`src/rtl/mem_access_pkg.sv`:
```
// Shared encodings for the data-memory load/store initiator: access sizes,
// FSM states and the memory write/read strobe polarity.
package mem_access_pkg;

  localparam logic [1:0] SZ_BYTE = 2'b00;
  localparam logic [1:0] SZ_HALF = 2'b01;
  localparam logic [1:0] SZ_WORD = 2'b10;

  localparam logic MEM_WR = 1'b0;
  localparam logic MEM_RD = 1'b1;

  typedef enum logic [2:0] {
    ST_IDLE,
    ST_RD,
    ST_MERGE,
    ST_WR,
    ST_FIN
  } state_e;

  // The reserved size code 11 behaves as a word access.
  function automatic logic [1:0] norm_size(input logic [1:0] sz);
    return (sz == 2'b11) ? SZ_WORD : sz;
  endfunction

endpackage

```
`src/rtl/lane_align.sv`:
```
// Big-endian lane steering for the 32-bit data memory: sub-word load extraction
// with sign/zero extension, and sub-word insertion for read-modify-write stores.
module lane_align
  import mem_access_pkg::*;
(
  input  logic [1:0]  size,
  input  logic        uns,
  input  logic [1:0]  off,
  input  logic [31:0] word_in,
  input  logic [31:0] ins_data,
  output logic [31:0] load_c,
  output logic [31:0] merge_c
);

  logic [4:0]  byte_sh;
  logic [4:0]  half_sh;
  logic [7:0]  byte_v;
  logic [15:0] half_v;

  // Offset 0 is the most significant lane, so the shift is (3 - off) bytes.
  assign byte_sh = {~off, 3'b000};
  assign half_sh = off[1] ? 5'd0 : 5'd16;
  assign byte_v  = 8'(word_in >> byte_sh);
  assign half_v  = 16'(word_in >> half_sh);

  always_comb begin
    load_c  = word_in;
    merge_c = ins_data;
    case (size)
      SZ_BYTE: begin
        load_c  = uns ? {24'h0, byte_v} : {{24{byte_v[7]}}, byte_v};
        merge_c = (word_in & ~(32'h0000_00FF << byte_sh)) |
                  ({24'h0, ins_data[7:0]} << byte_sh);
      end
      SZ_HALF: begin
        load_c  = uns ? {16'h0, half_v} : {{16{half_v[15]}}, half_v};
        merge_c = (word_in & ~(32'h0000_FFFF << half_sh)) |
                  ({16'h0, ins_data[15:0]} << half_sh);
      end
      default: begin
        load_c  = word_in;
        merge_c = ins_data;
      end
    endcase
  end

endmodule

```
`src/rtl/mem_access_unit.sv`:
```
// Single-outstanding load/store initiator driving a word-organised data memory.
// Define MEM_ACCESS_ALIGN_CHECK_EN to fault misaligned half/word requests with err.
module mem_access_unit
  import mem_access_pkg::*;
#(
  parameter int unsigned data_WIDTH = 32,
  parameter int unsigned addr_WIDTH = 10
) (
  input  logic                  clk,
  input  logic                  rst,
  input  logic                  req,
  output logic                  ready,
  input  logic                  we,
  input  logic [1:0]            size,
  input  logic                  uns,
  input  logic [31:0]           addr,
  input  logic [31:0]           wdata,
  output logic [31:0]           rdata,
  output logic                  done,
  output logic                  err,
  output logic                  mem_cs,
  output logic                  mem_wr_rd,
  output logic [addr_WIDTH-1:0] mem_addr,
  output logic [data_WIDTH-1:0] mem_din,
  input  logic [data_WIDTH-1:0] mem_dout
);

  state_e                state_q, state_d;
  logic                  we_q, we_d;
  logic [1:0]            size_q, size_d;
  logic                  uns_q, uns_d;
  logic [1:0]            off_q, off_d;
  logic [addr_WIDTH-1:0] waddr_q, waddr_d;
  logic [31:0]           wdata_q, wdata_d;
  logic [31:0]           rdata_q, rdata_d;
  logic                  err_q, err_d;
  logic                  rd_wait_q, rd_wait_d;

  logic [1:0]  size_n;
  logic        misalign;
  logic [1:0]  off_fix;
  logic [31:0] load_c;
  logic [31:0] merge_c;
  logic        unused_addr_c;

  assign unused_addr_c = ^addr[31:addr_WIDTH+2];

  lane_align u_lane_align (
    .size     (size_q),
    .uns      (uns_q),
    .off      (off_q),
    .word_in  (32'(mem_dout)),
    .ins_data (wdata_q),
    .load_c   (load_c),
    .merge_c  (merge_c)
  );

  always_comb begin
    size_n = norm_size(size);
`ifdef MEM_ACCESS_ALIGN_CHECK_EN
    misalign = ((size_n == SZ_HALF) && addr[0]) ||
               ((size_n == SZ_WORD) && (addr[1:0] != 2'b00));
`else
    misalign = 1'b0;
`endif
    // Without the alignment check, offending low offset bits are dropped.
    case (size_n)
      SZ_BYTE: off_fix = addr[1:0];
      SZ_HALF: off_fix = {addr[1], 1'b0};
      default: off_fix = 2'b00;
    endcase
  end

  always_comb begin
    state_d   = state_q;
    we_d      = we_q;
    size_d    = size_q;
    uns_d     = uns_q;
    off_d     = off_q;
    waddr_d   = waddr_q;
    wdata_d   = wdata_q;
    rdata_d   = rdata_q;
    err_d     = err_q;
    rd_wait_d = rd_wait_q;
    case (state_q)
      ST_IDLE: begin
        if (req) begin
          we_d      = we;
          size_d    = size_n;
          uns_d     = uns;
          off_d     = off_fix;
          waddr_d   = addr[addr_WIDTH+1:2];
          wdata_d   = wdata;
          err_d     = misalign;
          rd_wait_d = 1'b0;
          if (misalign)                    state_d = ST_FIN;
          else if (we && size_n == SZ_WORD) state_d = ST_WR;
          else                             state_d = ST_RD;
        end
      end
      // Loads hold RD one extra cycle so the registered memory output settles.
      ST_RD: begin
        if (we_q) begin
          state_d = ST_MERGE;
        end else if (!rd_wait_q) begin
          rd_wait_d = 1'b1;
        end else begin
          rdata_d = load_c;
          state_d = ST_FIN;
        end
      end
      ST_MERGE: state_d = ST_FIN;
      ST_WR:    state_d = ST_FIN;
      ST_FIN:   state_d = ST_IDLE;
      default:  state_d = ST_IDLE;
    endcase
  end

  always_ff @(posedge clk or posedge rst) begin
    if (rst) begin
      state_q   <= ST_IDLE;
      we_q      <= 1'b0;
      size_q    <= SZ_BYTE;
      uns_q     <= 1'b0;
      off_q     <= 2'b00;
      waddr_q   <= '0;
      wdata_q   <= '0;
      rdata_q   <= '0;
      err_q     <= 1'b0;
      rd_wait_q <= 1'b0;
    end else begin
      state_q   <= state_d;
      we_q      <= we_d;
      size_q    <= size_d;
      uns_q     <= uns_d;
      off_q     <= off_d;
      waddr_q   <= waddr_d;
      wdata_q   <= wdata_d;
      rdata_q   <= rdata_d;
      err_q     <= err_d;
      rd_wait_q <= rd_wait_d;
    end
  end

  // Memory port decodes only from the state register; MERGE data is combinational.
  assign ready     = (state_q == ST_IDLE) && !rst;
  assign done      = (state_q == ST_FIN);
  assign err       = done && err_q;
  assign rdata     = rdata_q;
  assign mem_cs    = (state_q == ST_RD) || (state_q == ST_MERGE) || (state_q == ST_WR);
  assign mem_wr_rd = ((state_q == ST_MERGE) || (state_q == ST_WR)) ? MEM_WR : MEM_RD;
  assign mem_addr  = waddr_q;
  assign mem_din   = (state_q == ST_MERGE) ? data_WIDTH'(merge_c) :
                     (state_q == ST_WR)    ? data_WIDTH'(wdata_q) : '0;

endmodule

```
`config.mk`:
```
export PLATFORM = ihp-sg13g2
export DESIGN_NAME = mem_access_unit
export DESIGN_NICKNAME = d
export VERILOG_FILES = /design/src/rtl/mem_access_pkg.sv /design/src/rtl/lane_align.sv /design/src/rtl/mem_access_unit.sv
export SDC_FILE = /design/constraint.sdc
export NUM_CORES = 1
export LEC_CHECK = 0
export BUFFER_PORTS_ARGS = -buffer_cell sg13g2_buf_4
export CORE_UTILIZATION = 53
export DETAILED_ROUTE_END_ITERATION = 6
export PLACE_DENSITY = 0.83
export SETUP_SLACK_MARGIN = 0.02
export SYNTH_ARGS = -nofsm -noshare
export SYNTH_HDL_FRONTEND = slang
export SYNTH_HIERARCHICAL = 1
export SYNTH_SLANG_ARGS = --single-unit
```
`constraint.sdc`:
```
create_clock -name clk -period 2.05 [get_ports clk]
set_input_delay 0.1025 -clock clk [delete_from_list [all_inputs] [get_ports clk]]
set_output_delay 0.1025 -clock clk [all_outputs]
set_load 0.005 [all_outputs]
```
; ---- After elaboration in Yosys (flattened, before gate mapping)
; Cells that the tools add are included.
[word_totals]
ff_bits = 84
inputBits = 103
output_inout_bits = 79
[classes]
n_eq_ne = 11
n_shift = 6
mux = 18
bitwise_logic = 8
reduce_logical = 15
[ops]
columns = cell, n
row1 = $mux 32, 4
row2 = $pmux 32 s2, 2
row3 = $and 32x32->32, 2
row4 = $not 32->32, 2
row5 = $or 32x32->32, 2
row6 = $shl 16x5->32, 1
row7 = $shl 16x5->32 const A, 1
row8 = $shl 8x5->32, 1
row9 = $shl 8x5->32 const A, 1
row10 = $shr 32x5->16, 1
row11 = $shr 32x5->8, 1
row12 = $mux 3, 3
row13 = $pmux 3 s3, 1
row14 = $eq 3x2->1 const B, 2
row15 = $reduce_and 3->1, 2
row16 = $mux 5, 1
row17 = $eq 2x1->1 const B, 2
row18 = $eq 2x2->1 const B, 2
row19 = $logic_not 2->1, 2
row20 = $mux 2, 2
row21 = $ne 2x2->1 const B, 2
row22 = $pmux 2 s2, 1
row23 = $reduce_and 2->1, 2
row24 = $eq 3x1->1 const B, 1
row25 = other kinds (12), 17

; ---- Depth between registers and ports, before layout
; Gate-level depths: netlist of run 1.
[depth]
ltp_word = 7
depth_mapped = 9
depth_no_buf = 6

; ---- By module
; Netlist of run 1, hierarchy kept.
[by_module_without_submodules]
columns = mod, instances, cells_per_inst, area_each_um2
row1 = mem_access_unit, 1, 307, 6853.0
row2 = lane_align, 1, 232, 2548.3

; ---- Worst setup path after synthesis of run 1
; Ideal clock, no wire load.
[synth_timing]
path_type = input to output
startpoint = input port rst
endpoint = output port ready
t_arrival_ns = 1.591
slack_ns = 0.357
path_stages = 2
path_buffers = 0
cell_sequence = inv_1 and2_1
[synth_between]
elab_chain_cells = 2
[synth_rtl]
columns = item, line_no
row1 = start: declaration, mem_access_unit.sv:10  ; input logic rst,
row2 = $logic_not 1->1, mem_access_unit.sv:146  ; assign ready = (state_q == ST_IDLE) && !rst;
row3 = $logic_and 1x1->1, mem_access_unit.sv:146
row4 = end: declaration, mem_access_unit.sv:12  ; output logic ready,
; No other way between the ends.

; ---- Worst setup path in the final report of run 1
[layout_timing]
startpoint = register off_q[1]
endpoint = output port mem_din[31]
[layout_between]
elab_chain_cells = 7
[layout_rtl]
columns = item, line_no
row1 = start: declaration, mem_access_unit.sv:32  ; logic [1:0] off_q, off_d;
row2 = start signal: assignment, mem_access_unit.sv:125  ; off_q <= 2'b00;
row3 = start signal: assignment, mem_access_unit.sv:136  ; off_q <= off_d;
row4 = $mux 5 / $not 2->2 (equally long branches), "lane_align.sv:22, lane_align.sv:21"
row5 = $shl 16x5->32 / $shl 8x5->32 (equally long branches), "lane_align.sv:37, lane_align.sv:32"
row6 = "$not 32->32, on equally long branches", "lane_align.sv:37, lane_align.sv:32"
row7 = "$and 32x32->32, on equally long branches", "lane_align.sv:37, lane_align.sv:32"
row8 = "$or 32x32->32, on equally long branches", "lane_align.sv:37, lane_align.sv:32"
row9 = $pmux 32 s2 *, lane_align.sv:29  ; case (size)
row10 = net merge_c[31], mem_access_unit.sv:43  ; logic [31:0] merge_c;
row11 = $mux 32 *, mem_access_unit.sv:153  ; assign mem_din = (state_q == ST_MERGE) ? data_WIDTH'(merge_c) :
row12 = end: declaration, mem_access_unit.sv:24  ; output logic [data_WIDTH-1:0] mem_din,
; Mark *: on every way through the listed nets, which the timed path passes. The rest lies on a longest branch.

==> results_dict.tcl, run 1 <==
set metrics [dict create \
    status "complete, but fails checks" \
    drive_gt1_share_pct 24.3 \
    tap-cell-count 0 \
    r2r_slack_ns 0.41 \
    synth_area_sq_um 9400 \
    place_inst 725 \
    grt_pass1_vias 4886 \
    antenna_found_initial 0 \
    fp.coreArea_sq_um 17000 \
    clk_transition_reported_paths_ns 0.04 \
    die_width_microns 168 \
    drv_fanout 1 \
    startpoint "off_q[1]" \
    fin_nets 892 \
    cts-root-buf "buf_4" \
    final_cells 799 \
    viasPerCell 6.16 \
    die_y_microns 168 \
    track_usage_pct 11.6 \
    setup_viol 0 \
    leakage_nw 389 \
    slew_headroom_pct 79.5 \
    grt_overflow 0 \
    yosysWarningCount 4 \
    min_path_type "input pin to flip-flop" \
    final_max_slew_viol_count 0 \
    end_kind "output pin" \
    synth_comb_area_leader "multiplexers" \
    post-route-min-period_ns 1.88 \
    startpoint_type "flip-flop" \
    antenna_cells 0 \
    hold_violations 0 \
    finalCritPeriodShare_pct 91.7 \
    violations "max-fanout violations" \
    r2r_start "off_q[1]" \
    slowest_stage "nor2_2" \
    drc 0 \
    first_iter_violations 480 \
    postCtsSetupRepairBufs 0 \
    yosysSeqAreaShare_pct 43.8 \
    synth-seq-cells 84 \
    synth_compound_gate_area_share_pct 10.5 \
    synth_cell_types 29 \
    initial_core_util_pct 55.2 \
    synth_xor_area_share_pct 0 \
    tns_ns 0 \
    worst_pin_slew_ns 0.515 \
    synth.mux.area_fraction_pct 23.6 \
    cts.sinks 84 \
    crit_buf_inv 3 \
    syn_inst 539 \
    clock_latency_ns 0.34 \
    cts-buffers-inserted 17 \
    grt_start_max_net_pins 17 \
    cts_resized 0 \
    critical_path_class "flip-flop to output pin" \
    yosysMostFrequentCell "mux2_1" \
    cts_tree "done" \
    crit_chain "buf_1, buf_1, nor2_2, mux2_1, nand2_1, nand2_1, nand2b_1, a21oi_1, buf_4" \
    cpLargestDelayFamily "buffers and inverters" \
    h-tree-depth 4 \
    port_buffers 160 \
    grt_pass1_wl_microns 36400 \
    slowest_delay_ns 0.24 \
    final_core_util_pct 75.8 \
    rows 34 \
    yosysTopAreaCellShare_pct 43.8 \
    dr.pass1.iters 4 \
    cts_buffer_depth 2 \
    synth_top_area_cell "dfrbpq_1" \
    holdCritStartpoint "size[0]" \
    die_area_sq_um 28300 \
    fmax_mhz 532 \
    synthTopCellsByCount "mux2_1, dfrbpq_1, nand2_1" \
    worstPathRequired_ns 1.95 \
    finClkSkew_ns 0.00572 \
    ant_nets 0 \
    path_max_fanout 8 \
    cp.arrival_ns 1.78 \
    dp_hpwl_microns 18800 \
    synth-main-ff-cell "dfrbpq_1" \
    wl_microns 24400 \
    powerDensity_nw_per_um2 687 \
    gp_congestion 0.572 \
    synthTopCellsByArea "dfrbpq_1, mux2_1, nand2_1" \
    vias 4923 \
    synth-simple-area-share_pct 16.1 \
    wl_per_cell_microns 30.5 \
    avgSynthCellArea_sq_um 17.4 \
    rsz0062_at_grt "false" \
    max-cap-violations 0 \
    ios 182 \
    synth.net_count 642 \
    vdd_drop_max_v 0.0105 \
    area_delta_synth_final_pct 37.2 \
]
cell type report:
class / count / area [sq um]
multi-input combinational: 403 / 4720
fill: 665 / 4120
sequential: 84 / 4120
tie: 1 / 7.26
clock buffer: 17 / 392
clock inverter: 12 / 65.3
inverter: 12 / 67.1
timing repair buffer: 270 / 3540
cell families (layout without fill, tap and decap cells):
| group | after synthesis | count (layout) |
|---|---|---|
| AOI/OAI and AO/OA | 97 | 97 |
| buffers and inverters | 51 | 311 |
| DFF | 84 | 84 |
| muxes | 122 | 122 |
| other | 1 | 1 |
| and+or+nand+nor | 184 | 184 |
registers in the layout (all words and copies together), names as in the netlist:
name / flops
off_q: 2
state_q: 3
we_q: 1
uns_q: 1
rd_wait_q: 1
mem_addr: 10
wdata_q: 32
size_q: 2
rdata: 32
through the flow:
stage	total power [mW]	hold WS [ns]	instance area, sq um	setup slack (ns)
3_3_place_gp	7.55	0.297	11700	0.559
6_report	8.86	0.0291	12900	0.170
5_1_grt	9.33	0.00424	12900	0.0411
3_5_place_dp	7.69	0.298	11700	0.487
2_1_floorplan	6.32	0.234	9400	0.277
4_1_cts	8.83	0.00168	12900	0.203
repair_timing:
item                                    in CTS  in global routing
endpoints found under the setup margin       0                  0
hold buffers                                45                  0
hold endpoints to repair                    45                  0
cell usage in the layout, fill, tap and decap left out, types with 23 or more instances in the layout:
master and count:
buf_4 162, mux2_1 121, nand2_1 84, dfrbpq_1 84, buf_1 61, nand2b_1 49
dlygate4sd3_1 45, a21oi_1 40, a22oi_1 25, inv_1 23
worst min-delay path, delay by kind of cell:
family,cells,cell delay (ns)
and+or+nand+nor,1,0.07
muxes,1,0.10
buffers and inverters,1,0.06
metal layers:
layer   vias up  part of all wire [%]  GRT usage (%)  routed length (microns)
Metal4        3                   4.6          0.113                     1120
Metal1     2446                     -              -                        -
Metal3      193                    43           16.9                    10400
Metal2     2281                    53           31.0                    12900
Metal5        -                 0.041              0                       10
power by group:
part	internal [mW]	total, mW	switching, mW
registers	3.34	3.84	0.500
logic	2.25	3.96	1.71
clock network	0.606	1.06	0.449
worst paths after layout:
kind,end,cells after the start
worst max-delay path,mem_din[31],9
worst min register to register,mem_addr[1],1
min in group asynchronous,off_q[0],2
max in group asynchronous,wdata_q[21],5
worst min-delay path,size_q[0],3
worst max register to register,rdata[19],8
Note: power is estimated with default switching activity, not from simulation.
==> run 2: changes to the inputs <==
==> constraint.sdc (replaced) <==
create_clock -name clk -period 1.8 [get_ports clk]
set_input_delay 0.09 -clock clk [delete_from_list [all_inputs] [get_ports clk]]
set_output_delay 0.09 -clock clk [all_outputs]
set_load 0.005 [all_outputs]
==> run 2 against run 1 <==
The flow still finishes with violations (max-fanout violations). Final cell count is 1.0% higher. Hold slack improved by 0.043 ns. Design area is 1.2% higher. Power grew 15%. Clock power grew 14%. First-iteration DRC count shrank 33%. Sequential power is 14% higher. Global-route usage up 0.21 points. Register-to-register slack worse by 0.08 ns.
==> results_dict.tcl, run 2 (same netlist as run 1, synthesis figures left out) <==
set metrics [dict create \
    startpoint_type "flip-flop" \
    slowest_stage "dfrbpq_1" \
    fp.coreArea_sq_um 17000 \
    tap-cell-count 0 \
    initial_core_util_pct 55.2 \
    area_delta_synth_final_pct 38.9 \
    place_inst 724 \
    rsz0062_at_grt "false" \
    drive_gt1_share_pct 25.4 \
    finClkSkew_ns 0.00369 \
    grt_overflow 0 \
    end_kind "output pin" \
    ios 182 \
    dr.pass1.iters 6 \
    mostFrequentLayoutCells "buf_4, mux2_1, nand2_1" \
    hold-worst-slack_ns 0.0719 \
    wl_microns 24800 \
    drc 0 \
    fin_nets 900 \
    slew_headroom_pct 85.7 \
    vdd_drop_max_v 0.0147 \
    fmax_mhz 611 \
    port_buffers 160 \
    cts_buffer_depth 2 \
    antenna_cells 0 \
    finalInstanceArea_sq_um 13100 \
    status "complete, but fails checks" \
    worst_pin_slew_ns 0.359 \
    tns_ns 0 \
    rows 34 \
    grt_pass1_wl_microns 37300 \
    grt_start_max_net_pins 17 \
    wl_metal2_microns 13100 \
    die_area_sq_um 28300 \
    viasPerCell 6.21 \
    violations "max-fanout violations" \
    clk_transition_reported_paths_ns 0.04 \
    path_max_fanout 8 \
    crit_chain "buf_2, buf_2, mux2_1, a22oi_1, nand2_1, nand2b_1, a21oi_1, buf_4" \
    power_mw 10.2 \
    ant_nets 0 \
    final_common_cell "buf_4" \
    finalCritPeriodShare_pct 90.9 \
    post-route-min-period_ns 1.64 \
    dp_hpwl_microns 18800 \
    cpMostUsedCell "buf_2" \
    cpLargestDelayFamily "buffers and inverters" \
    placed_area_sq_um 11700 \
    cts_tree "done" \
    slowest_delay_ns 0.27 \
    antenna_found_initial 0 \
    hold_violations 0 \
    vias 5010 \
    final_max_slew_viol_count 0 \
    setup_viol 0 \
    first_iter_violations 320 \
    drv_fanout 1 \
    gp_congestion 0.573 \
    grt_pass1_vias 5027 \
    wl_per_cell_microns 30.7 \
    cp.arrival_ns 1.55 \
    min_path_type "input pin to flip-flop" \
    h-tree-depth 4 \
    die_width_microns 168 \
    top_layer_used "Metal5" \
    max-cap-violations 0 \
    powerDensity_nw_per_um2 783 \
    leakage_nw 379 \
    worstPathRequired_ns 1.71 \
    critical_path_class "flip-flop to output pin" \
    cts-buffers-inserted 17 \
    track_usage_pct 11.8 \
    cts.sinks 84 \
    wl_metal3_microns 10500 \
    crit_buf_inv 3 \
    die_y_microns 168 \
    wl_metal4_microns 1170 \
    final_cells 807 \
    cts-root-buf "buf_4" \
    clock_latency_ns 0.34 \
]
## run 2: cell types whose count changed in the layout (fill, tap and decap cells not counted), moves of 2 or more
| cell | before | now |
|---|---|---|
| buf_8 | 16 | 18 |
| buf_2 | 3 | 7 |
| dfrbpq_1 | 84 | 82 |
| dfrbpq_2 | 0 | 2 |
| buf_1 | 61 | 58 |
| dlygate4sd3_1 | 45 | 49 |
## run 2: area by class of cell
type                    instances  area (sq um)
fillers                       676          3970
multi-input cells             403          4720
flip-flops and latches         84          4120
inverters                      12          67.1
clock buffers                  17           392
clock inverters                12          65.3
repair buffers                278          3680
tie cells                       1          7.26
## run 2: path summary, 6_finish.rpt
kind	startpoint	end	slack, ns	cells after the start
worst min register to register	rd_wait_q	state_q[0]	0.32	1
worst min-delay path	mem_dout[4]	rdata[4]	0.07	4
max in group asynchronous	rst	wdata_q[23]	1.17	4
worst max register to register	off_q[1]	rdata[19]	0.33	7
min in group asynchronous	rst	mem_addr[6]	0.10	2
worst max-delay path	off_q[1]	mem_din[30]	0.16	8
## run 2: worst register-to-register path, stage delays in order, from the launching register on
cell and delay, ns:
dfrbpq_1 0.27, buf_2 0.18, mux2_2 0.15, mux2_1 0.10, nand3b_1 0.26, buf_1 0.21, o21ai_1 0.08, mux2_1 0.12
## run 2: report_power, final
group	switching (mW)	internal, mW	total, mW
Clock	0.518	0.691	1.21
Combinational	1.97	2.66	4.63
Sequential	0.564	3.81	4.38
Total	3.05	7.17	10.2
## run 2: metal layers
layer	vias to the layer above	track usage, %
Metal1	2467	-
Metal2	2334	30.8
Metal3	203	17.6
Metal4	6	0.354
Metal5	-	0
## run 2: metrics by stage
stage / utilization (%) / worst slack [ns]
2_1_floorplan: - / 0.0391
3_3_place_gp: 68.8 / 0.406
3_5_place_dp: 68.8 / 0.369
4_1_cts: 76.0 / 0.0483
5_1_grt: 76.7 / 0.0140
6_report: 76.7 / 0.164
## run 2: timing repair
action	4_1_cts	5_1_grt
hold endpoints to repair	48	1
setup endpoints to repair	0	26
setup buffers	0	5
hold buffers	48	1
gates resized for setup	0	9
==> run 3: changes to the inputs <==
--- a/config.mk
+++ b/config.mk
@@ -6,9 +6,9 @@
 export NUM_CORES = 1
 export LEC_CHECK = 0
 export BUFFER_PORTS_ARGS = -buffer_cell sg13g2_buf_4
-export CORE_UTILIZATION = 53
+export CORE_UTILIZATION = 48
 export DETAILED_ROUTE_END_ITERATION = 6
-export PLACE_DENSITY = 0.83
+export PLACE_DENSITY = 0.8
 export SETUP_SLACK_MARGIN = 0.02
 export SYNTH_ARGS = -nofsm -noshare
 export SYNTH_HDL_FRONTEND = slang
==> constraint.sdc (replaced) <==
create_clock -name clk -period 1.45 [get_ports clk]
set_input_delay 0.0725 -clock clk [delete_from_list [all_inputs] [get_ports clk]]
set_output_delay 0.0725 -clock clk [all_outputs]
set_load 0.005 [all_outputs]
==> run 3 against run 2 <==
The flow still finishes with violations (max-fanout violations). Clock skew grew 0.0044 ns. Count of clock-buffer cells in the layout is the same. Sequential share of layout area shrank 1.8 points. Sequential cell count is the same. Largest power group unchanged. Sequential power grew 24%. Global-route usage shrank 1.0 points.
==> results_dict.tcl, run 3 (same netlist as run 1, synthesis figures left out) <==
set metrics [dict create \
    status "complete, but fails checks" \
    violations "max-fanout violations" \
    antenna_found_initial 0 \
    finalInstanceArea_sq_um 13900 \
    cts_tree "done" \
    gp_congestion 0.550 \
    drive_gt1_share_pct 30.7 \
    path_max_fanout 6 \
    final_max_slew_viol_count 0 \
    slowest_stage "dfrbpq_2" \
    cp.arrival_ns 1.36 \
    fmax_mhz 698 \
    mostFrequentLayoutCells "buf_4, mux2_1, nand2_1" \
    fp.coreArea_sq_um 19000 \
    port_buffers 160 \
    cpMostUsedCell "buf_8" \
    cts-root-buf "buf_8" \
    cts_buffer_depth 2 \
    viasPerCell 6.05 \
    first_iter_violations 375 \
    wl_per_cell_microns 30.0 \
    multiInputGateArea_sq_um 4840 \
    die_area_sq_um 30600 \
    slew_headroom_pct 87.9 \
    vdd_drop_max_v 0.0208 \
    worstPathRequired_ns 1.38 \
    place_inst 731 \
    die_y_microns 175 \
    fill_cells 755 \
    final_common_cell "buf_4" \
    powerDensity_nw_per_um2 1020 \
    setup_viol 0 \
    grt_pass1_vias 5081 \
    final-seq-area_sq_um 4120 \
    grt_overflow 0 \
    placed_area_sq_um 11800 \
    h-tree-depth 4 \
    rsz0062_at_grt "true" \
    track_usage_pct 10.8 \
    ant_nets 0 \
    post-route-min-period_ns 1.43 \
    vias 4979 \
    slowest_delay_ns 0.21 \
    end_kind "output pin" \
    clk_transition_reported_paths_ns 0.03 \
    ios 182 \
    startpoint_type "flip-flop" \
    area_delta_synth_final_pct 47.4 \
    finClkSkew_ns 0.00812 \
    wl_microns 24700 \
    grt_start_max_net_pins 17 \
    hold_violations 0 \
    leakage_nw 479 \
    max-cap-violations 0 \
    dp_hpwl_microns 18800 \
    clock_latency_ns 0.30 \
    tap-cell-count 0 \
    initial_core_util_pct 49.5 \
    min_path_type "input pin to flip-flop" \
    die_width_microns 175 \
    cts-buffers-inserted 17 \
    fin_nets 916 \
    grt_pass1_wl_microns 37500 \
    worst_pin_slew_ns 0.304 \
    cts.sinks 84 \
    drv_fanout 1 \
    dr.pass1.iters 4 \
    crit_chain "buf_8, or3_2, nor2_2, buf_8, a22oi_1, nand2_1, nand2b_1, a21oi_2, buf_8" \
    tns_ns 0 \
    final_cells 823 \
    antenna_cells 0 \
    critical_path_class "flip-flop to output pin" \
    drc 0 \
    finalCritPeriodShare_pct 98.8 \
    rows 36 \
]
run 3: cell count changes in the layout (fill, tap and decap cells not counted), moves of 3 or more:
cell and change:
buf_1 -3, dlygate4sd3_1 -3, buf_16 +16, a21oi_2 +21, buf_4 -9, a21oi_1 -21, buf_2 +14
run 3: through the flow:
| step | total power, mW | hold slack [ns] | setup slack, ns | utilization, % |
|---|---|---|---|---|
| final | 14.1 | 0.0390 | 0.0174 | 72.9 |
| after CTS | 13.7 | 0.0255 | 0.0210 | 71.2 |
| after floorplan | 8.92 | 0.204 | 0.403 | - |
| after global routing | 14.8 | 0.0279 | -0.0410 | 72.9 |
| after detailed placement | 10.9 | 0.268 | 0.129 | 62.0 |
| after global placement | 10.7 | 0.266 | 0.181 | 61.9 |
run 3: report_power, final:
part / switching [mW] / internal [mW] / total, mW
Clock: 0.760 / 1.67 / 2.43
Sequential: 0.690 / 4.74 / 5.43
Combinational: 2.64 / 3.59 / 6.22
Total: 4.09 / 10.0 / 14.1
run 3: final timing paths:
check | cells past startpoint | endpoint | start | slack, ns
hold reg to reg | 1 | state_q[0] | rd_wait_q | 0.32
setup reg to reg | 7 | rdata[22] | off_q[1] | 0.11
min in group asynchronous | 2 | state_q[2] | rst | 0.06
max in group asynchronous | 5 | rdata[12] | rst | 0.89
setup / recovery | 9 | mem_din[8] | off_q[0] | 0.02
hold / removal | 3 | off_q[1] | addr[1] | 0.04
run 3: repair_timing:
action	in CTS	in global routing
pin swaps	6	23
endpoints found under the hold margin	46	0
setup buffers	10	7
hold buffers	46	0
resized for setup	24	46
endpoints found under the setup margin	32	32
run 3: worst max-delay path: cells and delay by family (launching register included):
family / cells / cell delay (ns)
buf+inv: 3 / 0.29
simple gates: 4 / 0.41
flops: 1 / 0.21
compound gates: 2 / 0.17
run 3: metal layers:
layer | global-route usage, % | vias up | wire length (microns)
Metal4 | 0.295 | 0 | 1320
Metal5 | 0 | - | 0
Metal1 | - | 2489 | -
Metal3 | 16.3 | 208 | 10500
Metal2 | 28.0 | 2282 | 12900
run 3: cell type report:
| class | instances | share of cell area [%] |
|---|---|---|
| clock buffer | 17 | 5.41 |
| clock inverter | 12 | 0.471 |
| inverter | 12 | 0.537 |
| multi-input combinational | 403 | 34.9 |
| sequential | 84 | 29.7 |
| tie | 1 | 0.0524 |
| timing repair buffer | 294 | 28.9 |
